==> src/rtl/proc_pkg.sv <==
// Shared processor definitions: controller state encoding, opcodes and ALU selects.
// Imported by the control unit, datapath and ALU.
package proc_pkg;

  typedef enum logic [3:0] {
    ST_INIT   = 4'd0,
    ST_FETCH  = 4'd1,
    ST_DECODE = 4'd2,
    ST_NOOP   = 4'd3,
    ST_LOAD_A = 4'd4,
    ST_LOAD_B = 4'd5,
    ST_STORE  = 4'd6,
    ST_ADD    = 4'd7,
    ST_SUB    = 4'd8,
    ST_HALT   = 4'd9
  } state_t;

  localparam logic [3:0] OP_NOOP  = 4'b0000;
  localparam logic [3:0] OP_STORE = 4'b0001;
  localparam logic [3:0] OP_LOAD  = 4'b0010;
  localparam logic [3:0] OP_ADD   = 4'b0011;
  localparam logic [3:0] OP_SUB   = 4'b0100;
  localparam logic [3:0] OP_HALT  = 4'b0101;

  localparam logic [2:0] ALU_PASS = 3'd0;
  localparam logic [2:0] ALU_ADD  = 3'd1;
  localparam logic [2:0] ALU_SUB  = 3'd2;

  // Undefined opcodes fall through to NOOP.
  function automatic state_t decode_op(input logic [3:0] op);
    case (op)
      OP_STORE: return ST_STORE;
      OP_LOAD:  return ST_LOAD_A;
      OP_ADD:   return ST_ADD;
      OP_SUB:   return ST_SUB;
      OP_HALT:  return ST_HALT;
      default:  return ST_NOOP;
    endcase
  endfunction

endpackage

==> src/rtl/control_unit_if.sv <==
// Bus between the control unit, the instruction ROM and the datapath.
// The control unit is the master; ROM/datapath side is the slave.
interface control_unit_if #(parameter int PC_W = 7);

  logic [15:0]     IR_in;
  logic [PC_W-1:0] PC_Addr;
  logic [7:0]      D_Addr;
  logic            D_wr;
  logic            RF_s;
  logic            RF_W_en;
  logic [3:0]      RF_W_addr;
  logic [3:0]      RF_Ra_addr;
  logic [3:0]      RF_Rb_addr;
  logic [2:0]      Alu_s0;
  logic [3:0]      State;
  logic            Halted;

  modport master (
    input  IR_in,
    output PC_Addr, D_Addr, D_wr, RF_s, RF_W_en, RF_W_addr,
           RF_Ra_addr, RF_Rb_addr, Alu_s0, State, Halted
  );

  modport slave (
    output IR_in,
    input  PC_Addr, D_Addr, D_wr, RF_s, RF_W_en, RF_W_addr,
           RF_Ra_addr, RF_Rb_addr, Alu_s0, State, Halted
  );

endinterface

==> src/rtl/program_counter.sv <==
// Program counter with synchronous clear and increment; wraps naturally at 2^PC_W.
module program_counter #(
  parameter int PC_W = 7
) (
  input  logic            Clk,
  input  logic            Reset,
  input  logic            clr,
  input  logic            inc,
  output logic [PC_W-1:0] pc
);

  logic [PC_W-1:0] pc_reg;

  always_ff @(posedge Clk) begin
    if (Reset || clr) begin
      pc_reg <= '0;
    end else if (inc) begin
      pc_reg <= pc_reg + PC_W'(1);
    end
  end

  assign pc = pc_reg;

endmodule

==> src/rtl/control_unit.sv <==
// Multi-cycle Moore sequencer: fetches from a synchronous ROM, decodes the opcode
// and drives the datapath control lines from the state and instruction register only.
module control_unit
  import proc_pkg::*;
#(
  parameter int PC_W = 7
) (
  input  logic          Clk,
  input  logic          Reset,
  control_unit_if.master bus
);

  state_t          state_reg;
  state_t          state_next;
  logic [15:0]     ir_reg;
  logic [PC_W-1:0] pc;

  program_counter #(.PC_W(PC_W)) u_pc (
    .Clk   (Clk),
    .Reset (Reset),
    .clr   (state_reg == ST_INIT),
    .inc   (state_reg == ST_FETCH),
    .pc    (pc)
  );

  always_ff @(posedge Clk) begin
    if (Reset) begin
      state_reg <= ST_INIT;
    end else begin
      state_reg <= state_next;
    end
  end

  always_ff @(posedge Clk) begin
    if (Reset || state_reg == ST_INIT) begin
      ir_reg <= '0;
    end else if (state_reg == ST_FETCH) begin
      ir_reg <= bus.IR_in;
    end
  end

  always_comb begin
    state_next = state_reg;
    case (state_reg)
      ST_INIT:   state_next = ST_FETCH;
      ST_FETCH:  state_next = ST_DECODE;
      ST_DECODE: state_next = decode_op(ir_reg[15:12]);
      ST_LOAD_A: state_next = ST_LOAD_B;
      ST_NOOP, ST_LOAD_B, ST_STORE, ST_ADD, ST_SUB: state_next = ST_FETCH;
      ST_HALT:   state_next = ST_HALT;
      default:   state_next = ST_INIT;
    endcase
  end

  // Memory read data is only valid in LOAD_B, so the RF write waits for it.
  always_comb begin
    bus.D_Addr     = '0;
    bus.D_wr       = 1'b0;
    bus.RF_s       = 1'b0;
    bus.RF_W_en    = 1'b0;
    bus.RF_W_addr  = '0;
    bus.RF_Ra_addr = '0;
    bus.RF_Rb_addr = '0;
    bus.Alu_s0     = ALU_PASS;
    case (state_reg)
      ST_LOAD_A: begin
        bus.D_Addr = ir_reg[11:4];
        bus.RF_s   = 1'b1;
      end
      ST_LOAD_B: begin
        bus.D_Addr    = ir_reg[11:4];
        bus.RF_s      = 1'b1;
        bus.RF_W_addr = ir_reg[3:0];
        bus.RF_W_en   = 1'b1;
      end
      ST_STORE: begin
        bus.D_Addr     = ir_reg[7:0];
        bus.RF_Ra_addr = ir_reg[11:8];
        bus.D_wr       = 1'b1;
      end
      ST_ADD, ST_SUB: begin
        bus.RF_Ra_addr = ir_reg[11:8];
        bus.RF_Rb_addr = ir_reg[7:4];
        bus.RF_W_addr  = ir_reg[3:0];
        bus.RF_W_en    = 1'b1;
        bus.Alu_s0     = (state_reg == ST_ADD) ? ALU_ADD : ALU_SUB;
      end
      default: ;
    endcase
  end

  assign bus.PC_Addr = pc;
  assign bus.State   = state_reg;
  assign bus.Halted  = (state_reg == ST_HALT);

endmodule

==> src/flat_wrapper.sv <==
// flat-port wrapper written by rule: the top's interface ports become plain ports
module control_unit_flat import proc_pkg::*;
#(
  parameter int PC_W = 7
)
  (Clk, Reset, bus_IR_in, bus_PC_Addr, bus_D_Addr, bus_D_wr, bus_RF_s, bus_RF_W_en, bus_RF_W_addr, bus_RF_Ra_addr, bus_RF_Rb_addr, bus_Alu_s0, bus_State, bus_Halted);
  control_unit_if #(.PC_W(PC_W)) bus_i ();
  input  logic Clk;
  input  logic Reset;
  input wire logic [$bits(bus_i.IR_in)-1:0] bus_IR_in;
  output wire logic [$bits(bus_i.PC_Addr)-1:0] bus_PC_Addr;
  output wire logic [$bits(bus_i.D_Addr)-1:0] bus_D_Addr;
  output wire logic [$bits(bus_i.D_wr)-1:0] bus_D_wr;
  output wire logic [$bits(bus_i.RF_s)-1:0] bus_RF_s;
  output wire logic [$bits(bus_i.RF_W_en)-1:0] bus_RF_W_en;
  output wire logic [$bits(bus_i.RF_W_addr)-1:0] bus_RF_W_addr;
  output wire logic [$bits(bus_i.RF_Ra_addr)-1:0] bus_RF_Ra_addr;
  output wire logic [$bits(bus_i.RF_Rb_addr)-1:0] bus_RF_Rb_addr;
  output wire logic [$bits(bus_i.Alu_s0)-1:0] bus_Alu_s0;
  output wire logic [$bits(bus_i.State)-1:0] bus_State;
  output wire logic [$bits(bus_i.Halted)-1:0] bus_Halted;
  assign bus_i.IR_in = bus_IR_in;
  assign bus_PC_Addr = bus_i.PC_Addr;
  assign bus_D_Addr = bus_i.D_Addr;
  assign bus_D_wr = bus_i.D_wr;
  assign bus_RF_s = bus_i.RF_s;
  assign bus_RF_W_en = bus_i.RF_W_en;
  assign bus_RF_W_addr = bus_i.RF_W_addr;
  assign bus_RF_Ra_addr = bus_i.RF_Ra_addr;
  assign bus_RF_Rb_addr = bus_i.RF_Rb_addr;
  assign bus_Alu_s0 = bus_i.Alu_s0;
  assign bus_State = bus_i.State;
  assign bus_Halted = bus_i.Halted;
  control_unit #(.PC_W(PC_W)) u_core (.Clk(Clk), .Reset(Reset), .bus(bus_i));
endmodule
==> config.mk <==
export PLATFORM = asap7
export DESIGN_NAME = control_unit_flat
export DESIGN_NICKNAME = d
export VERILOG_FILES = /design/src/rtl/proc_pkg.sv /design/src/rtl/control_unit_if.sv /design/src/rtl/program_counter.sv /design/src/rtl/control_unit.sv /design/src/flat_wrapper.sv
export SDC_FILE = /design/constraint.sdc
export NUM_CORES = 1
export LEC_CHECK = 0
export ABC_AREA = 1
export BUFFER_PORTS_ARGS = -buffer_cell BUFx2_ASAP7_75t_R
export CAP_MARGIN = 20
export CORE_ASPECT_RATIO = 0.8
export CORE_MARGIN = 0.75
export CORE_UTILIZATION = 48
export CORNER = BC
export DETAILED_ROUTE_END_ITERATION = 10
export PLACE_DENSITY_LB_ADDON = 0.12
export SYNTH_ARGS = -nofsm -noshare
export SYNTH_HDL_FRONTEND = slang
export SYNTH_HIERARCHICAL = 1
export SYNTH_MINIMUM_KEEP_SIZE = 0
export SYNTH_SLANG_ARGS = --single-unit
==> constraint.sdc <==
# times in ps, capacitances in fF
create_clock -name Clk -period 191 [get_ports Clk]
set_input_delay 28.65 -clock Clk [delete_from_list [all_inputs] [get_ports Clk]]
set_output_delay 28.65 -clock Clk [all_outputs]
set_load 0.5 [all_outputs]
==> asap7_excerpts/config.mk <==
# Excerpt of asap7/config.mk
# The design's config.mk overrides what is set with ?=.
export DONT_USE_CELLS          = *x1p*_ASAP7* *xp*_ASAP7*
export DONT_USE_CELLS          += SDF* ICG*
export IO_PLACER_H             ?= M4
export IO_PLACER_V             ?= M5
export PLACE_DENSITY ?= 0.60
export MIN_ROUTING_LAYER       ?= M2
export MIN_CLK_ROUTING_LAYER   ?= M4
export MAX_ROUTING_LAYER       ?= M7
==> asap7_excerpts/tech.lef <==
# Excerpt of asap7/lef/asap7_tech_1x_201209.lef
LAYER M1
  TYPE ROUTING ;
  DIRECTION VERTICAL ;
  PITCH 0.036 ;
  WIDTH 0.018 ;
END M1
LAYER M2
  TYPE ROUTING ;
  DIRECTION HORIZONTAL ;
  WIDTH 0.018 ;
  PITCH 0.045 0.036 ;
END M2
LAYER M3
  TYPE ROUTING ;
  DIRECTION VERTICAL ;
  PITCH 0.036 ;
  WIDTH 0.018 ;
END M3
LAYER M4
  TYPE ROUTING ;
  DIRECTION HORIZONTAL ;
  PITCH 0.048 ;
  WIDTH 0.024 ;
END M4
LAYER M5
  TYPE ROUTING ;
  DIRECTION VERTICAL ;
  PITCH 0.048 ;
  WIDTH 0.024 ;
END M5
LAYER M6
  TYPE ROUTING ;
  DIRECTION HORIZONTAL ;
  PITCH 0.064 ;
  WIDTH 0.032 ;
END M6
LAYER M7
  TYPE ROUTING ;
  DIRECTION VERTICAL ;
  PITCH 0.064 ;
  WIDTH 0.032 ;
  TYPE ROUTING ;
  DIRECTION VERTICAL ;
END M7
# Excerpt of asap7/lef/asap7sc7p5t_28_R_1x_220121a.lef
SITE asap7sc7p5t
  CLASS CORE ;
  SIZE 0.054 BY 0.270 ;
END asap7sc7p5t
==> asap7_excerpts/setRC.tcl <==
# Excerpt of asap7/setRC.tcl
# Resistance in kohm and capacitance in fF, per um of wire. Final timing uses extracted values instead.
set_layer_rc -layer M2 -resistance 4.62311E-02 -capacitance 1.84542E-01
set_layer_rc -layer M3 -resistance 3.63251E-02 -capacitance 1.53955E-01
set_layer_rc -layer M4 -resistance 2.03083E-02 -capacitance 1.89434E-01
set_layer_rc -layer M5 -resistance 1.93005E-02 -capacitance 1.71593E-01
set_layer_rc -layer M6 -resistance 1.18619E-02 -capacitance 1.76146E-01
set_layer_rc -layer M7 -resistance 1.25311E-02 -capacitance 1.47030E-01
set_wire_rc -signal -resistance 3.23151E-02 -capacitance 1.73323E-01
set_wire_rc -clock -resistance 5.13971E-02 -capacitance 1.44549E-01
==> asap7_excerpts/cells.lib <==
/* Excerpt of the cell library that the flow read, with its values unchanged. Cells: for some kinds
   of gate, the type with the most instances after synthesis. It also covers part of the worst setup
   path after layout. Some of that path's arcs have their delay table, with only the index points
   near the path's slews and loads. All files have the units and conditions of the first. Other
   cells, attributes and tables are omitted. */
/* asap7/lib/NLDM/asap7sc7p5t_AO_RVT_FF_nldm_211120.lib.gz */
library (asap7sc7p5t_AO_RVT_FF_nldm_211120) {
  delay_model : table_lookup;
  capacitive_load_unit (1,ff);
  leakage_power_unit : "1pW";
  time_unit : "1ps";
  voltage_unit : "1V";
  input_threshold_pct_fall : 50;
  input_threshold_pct_rise : 50;
  nom_temperature : 0;
  nom_voltage : 0.77;
  output_threshold_pct_fall : 50;
  output_threshold_pct_rise : 50;
  slew_lower_threshold_pct_fall : 10;
  slew_lower_threshold_pct_rise : 10;
  slew_upper_threshold_pct_fall : 90;
  slew_upper_threshold_pct_rise : 90;
  operating_conditions (PVT_0P77V_0C) {
    process : 1;
    temperature : 0;
    voltage : 0.77;
  }
  lu_table_template (delay_template_7x7_x1) {
    variable_1 : input_net_transition;
    variable_2 : total_output_net_capacitance;
  }
  cell (AOI21x1_ASAP7_75t_R) {
    area : 0.11664;
    pin (Y) {
      direction : output;
      function : "(!A1 * !B) + (!A2 * !B)";
      timing () {
        related_pin : "A2";
        timing_sense : negative_unate;
        timing_type : combinational;
        cell_rise (delay_template_7x7_x1) {
          index_1 ("10, 20");
          index_2 ("0.72, 1.44");
          values ( \
            "8.77546, 10.6628", \
            "10.5845, 12.7651" \
          );
        }
      }
    }
    pin (A1) {
      direction : input;
      capacitance : 1.23979;
      rise_capacitance : 1.22328;
      fall_capacitance : 1.23979;
    }
    pin (A2) {
      direction : input;
      capacitance : 1.08977;
      rise_capacitance : 1.08884;
      fall_capacitance : 1.08977;
    }
    pin (B) {
      direction : input;
      capacitance : 1.24162;
      rise_capacitance : 1.24162;
      fall_capacitance : 1.23913;
    }
  }
}
/* asap7/lib/NLDM/asap7sc7p5t_INVBUF_RVT_FF_nldm_220122.lib.gz */
library (asap7sc7p5t_INVBUF_RVT_FF_nldm_211120) {
  lu_table_template (delay_template_7x7_x1) {
    variable_1 : input_net_transition;
    variable_2 : total_output_net_capacitance;
  }
  cell (BUFx3_ASAP7_75t_R) {
    area : 0.08748;
    pin (Y) {
      direction : output;
      function : "A";
      timing () {
        related_pin : "A";
        timing_sense : positive_unate;
        timing_type : combinational;
        cell_rise (delay_template_7x7_x1) {
          index_1 ("10, 20");
          index_2 ("1.44, 2.88");
          values ( \
            "13.1278, 14.7776", \
            "15.8255, 17.495" \
          );
        }
      }
    }
    pin (A) {
      direction : input;
      capacitance : 0.693513;
      rise_capacitance : 0.693366;
      fall_capacitance : 0.693513;
    }
  }
  cell (INVx1_ASAP7_75t_R) {
    area : 0.04374;
    leakage_power () {
      value : 32.6162;
    }
    pin (Y) {
      direction : output;
      function : "!A";
    }
    pin (A) {
      direction : input;
      capacitance : 0.683716;
      rise_capacitance : 0.683678;
      fall_capacitance : 0.683716;
    }
  }
  cell (INVx3_ASAP7_75t_R) {
    area : 0.0729;
    pin (Y) {
      direction : output;
      function : "!A";
      timing () {
        related_pin : "A";
        timing_sense : negative_unate;
        timing_type : combinational;
        cell_fall (delay_template_7x7_x1) {
          index_1 ("20, 40");
          index_2 ("1.44, 2.88");
          values ( \
            "6.05869, 8.23703", \
            "7.5174, 10.3766" \
          );
        }
      }
    }
    pin (A) {
      direction : input;
      capacitance : 1.95945;
      rise_capacitance : 1.95867;
      fall_capacitance : 1.95945;
    }
  }
}
/* asap7/lib/NLDM/asap7sc7p5t_SIMPLE_RVT_FF_nldm_211120.lib.gz */
library (asap7sc7p5t_SIMPLE_RVT_FF_nldm_250407) {
  lu_table_template (delay_template_7x7) {
    variable_1 : input_net_transition;
    variable_2 : total_output_net_capacitance;
  }
  cell (AND2x4_ASAP7_75t_R) {
    area : 0.1458;
    pin (Y) {
      direction : output;
      function : "(A * B)";
      timing () {
        related_pin : "A";
        timing_sense : positive_unate;
        timing_type : combinational;
        cell_fall (delay_template_7x7) {
          index_1 ("20, 40");
          index_2 ("5.76, 11.52");
          values ( \
            "21.5035, 25.3264", \
            "26.717, 30.6194" \
          );
        }
      }
    }
    pin (A) {
      direction : input;
      capacitance : 1.12829;
      rise_capacitance : 1.12829;
      fall_capacitance : 1.10568;
    }
    pin (B) {
      direction : input;
      capacitance : 1.0873;
      rise_capacitance : 1.08537;
      fall_capacitance : 1.0873;
    }
  }
  cell (NOR2x1_ASAP7_75t_R) {
    area : 0.08748;
    cell_leakage_power : 45.8729;
    leakage_power () {
      value : 45.8729;
    }
    pin (Y) {
      direction : output;
      function : "(!A * !B)";
    }
    pin (A) {
      direction : input;
      capacitance : 1.08944;
      rise_capacitance : 1.05275;
      fall_capacitance : 1.08944;
    }
    pin (B) {
      direction : input;
      capacitance : 1.10419;
      rise_capacitance : 1.10419;
      fall_capacitance : 1.10223;
    }
  }
  cell (OR4x2_ASAP7_75t_R) {
    area : 0.11664;
    pin (Y) {
      direction : output;
      function : "(A) + (B) + (C) + (D)";
      timing () {
        related_pin : "A";
        timing_sense : positive_unate;
        timing_type : combinational;
        cell_fall (delay_template_7x7) {
          index_1 ("5, 10, 20");
          index_2 ("2.88, 5.76");
          values ( \
            "31.1941, 36.4404", \
            "32.2239, 37.4677", \
            "34.8224, 40.0703" \
          );
        }
      }
    }
    pin (A) {
      direction : input;
      capacitance : 0.656953;
      rise_capacitance : 0.656953;
      fall_capacitance : 0.655805;
    }
    pin (B) {
      direction : input;
      capacitance : 0.61397;
      rise_capacitance : 0.602273;
      fall_capacitance : 0.61397;
    }
    pin (C) {
      direction : input;
      capacitance : 0.611683;
      rise_capacitance : 0.599487;
      fall_capacitance : 0.611683;
    }
    pin (D) {
      direction : input;
      capacitance : 0.629715;
      rise_capacitance : 0.616013;
      fall_capacitance : 0.629715;
    }
  }
}
/* asap7/lib/NLDM/asap7sc7p5t_SEQ_RVT_FF_nldm_220123.lib */
library (asap7sc7p5t_SEQ_RVT_FF_nldm_220123) {
  lu_table_template (delay_template_7x7) {
    variable_1 : input_net_transition;
    variable_2 : total_output_net_capacitance;
  }
  cell (DFFHQNx1_ASAP7_75t_R) {
    area : 0.2916;
    leakage_power () {
      value : 150.698;
    }
    pin (QN) {
      direction : output;
      function : "IQN";
    }
    pin (CLK) {
      direction : input;
      capacitance : 0.52201;
      rise_capacitance : 0.517449;
      fall_capacitance : 0.52201;
    }
    pin (D) {
      direction : input;
      capacitance : 0.62135;
      rise_capacitance : 0.62135;
      fall_capacitance : 0.619256;
    }
    ff (IQN,IQNN) {
      clocked_on : "CLK";
      next_state : "!D";
    }
  }
  cell (DFFHQNx2_ASAP7_75t_R) {
    area : 0.30618;
    pin (QN) {
      direction : output;
      function : "IQN";
      timing () {
        related_pin : "CLK";
        timing_sense : non_unate;
        timing_type : rising_edge;
        cell_rise (delay_template_7x7) {
          index_1 ("20, 40, 80");
          index_2 ("2.88, 5.76");
          values ( \
            "47.3786, 53.5183", \
            "51.1412, 57.2802", \
            "55.9769, 62.1195" \
          );
        }
      }
    }
    pin (CLK) {
      direction : input;
      capacitance : 0.521959;
      rise_capacitance : 0.517415;
      fall_capacitance : 0.521959;
    }
    pin (D) {
      direction : input;
      capacitance : 0.621553;
      rise_capacitance : 0.621553;
      fall_capacitance : 0.619432;
    }
    ff (IQN,IQNN) {
      clocked_on : "CLK";
      next_state : "!D";
    }
  }
}
# == The excerpt's cells in the synthesized netlist ==
# synth_cell_usage
cell_type,count,area_um2
NOR2x1,29,2.537
INVx1,28,1.225
DFFHQNx1,27,7.873
AOI21x1,10,1.166
AND2x4,4,0.583
INVx3,2,0.146
OR4x2,1,0.117
other types (20),86,10.600
all cells,187,24.247

# == Cell delays on the worst setup path of the routed design ==
# Loads are pin plus wire capacitance. Wire resistance can move a delay away from a plain table lookup.
# layout_launch
path_kind,register to output
launch_clock_arrival_ps,38.0
# layout_arcs
cell_type,arc,edges,input_wire_delay_ps,input_transition_ps,output_load_fF,cell_delay_ps,out_arrival_ps
DFFHQNx2,CLK to QN,rise to rise,0.0,35.2,4.34,53.2,91.2
INVx3,A to Y,rise to fall,0.4,25.5,2.43,8.0,99.5
OR4x2,A to Y,fall to fall,0.1,10.0,4.41,34.8,134.5
AND2x4,A to Y,fall to fall,0.3,20.9,11.28,24.8,159.6
AOI21x1,A2 to Y,fall to rise,0.8,18.8,0.73,10.4,170.8
BUFx3,A to Y,rise to rise,0.1,14.5,0.60,13.4,184.2
# layout_capture
arrival_ps,184.2
required_ps,162.3
slack_ps,-21.9

==> results by group <==
Finish
  – Nets: 279
  – Reg area: 7.917 µm²
  – Area of the multi-input gates: 13.84 µm²
  – Commonest cells after routing, fill and taps aside: BUFx2 (49), BUFx3 (29), NOR2x1 (28)
  – Ant. Diodes: 0
  – Commonest non-fill, non-tap cell in the layout: BUFx2
  – Max reg flops: 16
  – P&R area growth vs syn: 31.69%
  – Layout cell share with drive strength beyond 1: ~45%
  – # fillers: 270
  – Final instance count without filler cells: 306
  – Finished Cell Area: 31.93 µm²

Timing
  – WHS: -0.4551 ps
  – Worst-margin pin slew: 56.82 ps
  – Setup violations, final: 26
  – Unrepaired setup endpoints after global routing: yes
  – Final worst-path cycle share: 111.5%
  – Worst rel slew slack: a little over 80%
  – Fin. max-slew vios: 0
  – Final setup margin: -21.88 ps
  – Final min period: 212.9 ps
  – Clk_skew: ~5 ps
  – Fin. Hold Viols: 1
  – Max Freq: 4.697 GHz

Placed design
  – HPWL Detailed: between 300 and 400 µm
  – Number of port buffers: 54
  – Routability cong.: around 0.56
  – # placed instances: 282
  – Dpl cell area: roughly 29 µm²

CTS
  – Maximum clock path buffer count: 2
  – CTS clk-pin slew, worst paths: between 30 and 40 ps
  – Root buf cell: BUFx2
  – Clock Latency Late Sink: 40 ps
  – CTS tree: built
  – Htree depth: 1
  – Clock Sinks: 27
  – Total CTS buffers: 3

Setup path
  – R2R Setup Slk: -3 ps
  – Required time worst endpoint: 162 ps
  – Crit Reg-Reg Endpoint: u_core/u_pc/pc[4]$_SDFFE_PP0P_
  – Startpoint types: flop
  – Kind of critical path: reg -> out
  – CP Max Fanout: 8
  – Setup crit end kind: primary output
  – Arrival time at the worst endpoint: 184 ps
  – R2r startpoint: u_core/bus.State[2]$_SDFF_PP0_
  – Worst r2r path cells: 10

Die
  – Chip width: around 9.4 µm
  – Die height: 7.857 µm
  – FP Rows: 23
  – Starting Density: 49.19%
  – Core area: between 40 and 50 µm²
  – Io pins: 56
  – Die area: between 70 and 80 µm²

Routing
  – DR iter-0 viols: 21
  – Post-route ant nets: 0
  – Via density per instance: 5.657
  – Via Count: ~1700
  – Avg WL per Cell: 1.405 µm
  – DRC violations left: 0
  – Routed WL: 430 µm
  – DRT Pass-1 Iters: 3

GRT
  – Largest net degree at the start of global routing: 35
  – Grt ovf: 0
  – First-pass GRT wire length: 725 µm
  – All-layer global routing usage: ~7.6%
  – Vias in the first global route: around 1700

Min path
  – Worst hold path type: in -> reg
  – Hold_sp: bus_IR_in[0]
  – Worst hold path stage count: 3
  – Hold EP: u_core/ir_reg[0]$_SDFFE_PP0P_

Run
  – MaxCap Viol Count: 0

Power and ir drop
  – Power share of the combinational group: between 30% and 40%
  – Power density cells: around 24000 nW/µm²
  – Cell-internal power: 0.4783 mW
  – Sw power: ~0.28 mW
  – Switching share of power: 36.83%
  – Leak pwr: 19.76 nW
  – Share of power burned in registers: 40.2%
  – Clock share of power: 21.4%
  – Worst VDD drop: ~0.0092 V
  – Total Power: 0.7571 mW

Logic synthesis
  – Synth Instances: 187
  – Warnings from Yosys: 34
  – Post-Syn Area: around 24 µm²
  – Syn nets: 205
  – FF+latch count, synth: 27
  – Syn Area/Cell: 0.1297 µm²
  – Seq/Total Area, Yosys: between 30% and 40%
  – Cell variety after synth: 27

Outcome
  – Failing checks: hold timing, setup timing
  – Status: complete, but fails checks
[timing repair]
item / 4_1_cts / 5_1_grt
setup buffers: 10 / 2
pin swaps: 14 / 5
resized for setup: 19 / 6
cloned: 0 / 0
endpoints found under the hold margin: 6 / 2
hold buffers: 6 / 2
setup endpoints to repair: 25 / 47
[routing by layer]
layer	vias to the layer above	routed length [µm]	track usage [%]	share of wire, %
M3	86	189	14.45	44
M1	744	-	-	-
M2	866	185	17.93	43
M4	35	30	2.618	7.0
M6	0	0	0	0
M5	0	26	2.116	6.0
M7	-	0	0	0
[worst max-delay path, stage by stage, from the launching register on]
cell and delay (ps):
DFFHQNx2 53, INVx3 8, OR4x2 35, AND2x4 25, AOI21x1 10, BUFx3 13
[layout make-up]
class	count	area share, %
clock buffer	4	2.055
inverter	34	5.297
multi-input combinational	116	43.33
sequential	27	24.79
tap	46	4.201
tie	1	0.1370
timing repair buffer	78	20.18
[synth_stat cells (all sizes together)]
cell,number,area share [%]
AND3,5,1.8
INV,34,6.7
OAI21,4,1.9
DFFHQN,27,32
NAND3,4,3.7
NOR2,32,12
TIELO,1,0.18
BUF,9,4.3
OR4,3,1.3
AOI21,10,4.8
NAND2,13,5.2
OA21,1,0.42
AO22,8,4.3
AO21,6,2.2
NOR3,1,1.2
AND2,13,5.7
AOI211,16,12
[worst max path at each step]
stage                     depth (start not counted)                              to                            from  slack (ps)
final                                             5               bus_RF_Ra_addr[2]  u_core/bus.State[1]$_SDFF_PP0_         -22
after global routing                              5               bus_RF_Ra_addr[2]  u_core/bus.State[2]$_SDFF_PP0_         -30
after CTS                                         5               bus_RF_Ra_addr[1]  u_core/bus.State[2]$_SDFF_PP0_         -24
after detailed placement                          5               bus_RF_Ra_addr[1]  u_core/bus.State[1]$_SDFF_PP0_          10
after global placement                            5               bus_RF_Ra_addr[3]  u_core/bus.State[1]$_SDFF_PP0_          12
after floorplan                                   9  u_core/u_pc/pc[5]$_SDFFE_PP0P_  u_core/bus.State[3]$_SDFF_PP0_         -10
[power by group through the flow]
stage,combinational [mW],sequential [mW],clock [mW]
floorplan,0.246,0.306,0
global placement,0.254,0.315,0
detailed placement,0.254,0.315,0
CTS,0.278,0.304,0.165
global route,0.307,0.308,0.170
finish,0.291,0.304,0.162
[stage by stage]
step | TNS, ps | util (%) | setup slack, ps
CTS | -370.9 | 63.50 | -23.55
detailed placement | 0 | 58.77 | 9.597
finish | -366.9 | 64.77 | -21.88
global route | -570.4 | 64.77 | -29.62
global placement | 0 | 58.77 | 11.99
floorplan | -35.47 | - | -9.762
[logic make-up (layout without fill, tap and decap cells)]
| logic type | count (synthesis) | count (layout) | synth area share, % |
|---|---|---|---|
| buffers and inverters | 43 | 116 | 11.00 |
| and+or+nand+nor | 71 | 71 | 31.15 |
| DFF | 27 | 27 | 32.47 |
| AOI/OAI and AO/OA | 45 | 45 | 25.20 |
| other | 1 | 1 | 0.1804 |
Note: power is estimated with default switching activity, not from simulation.
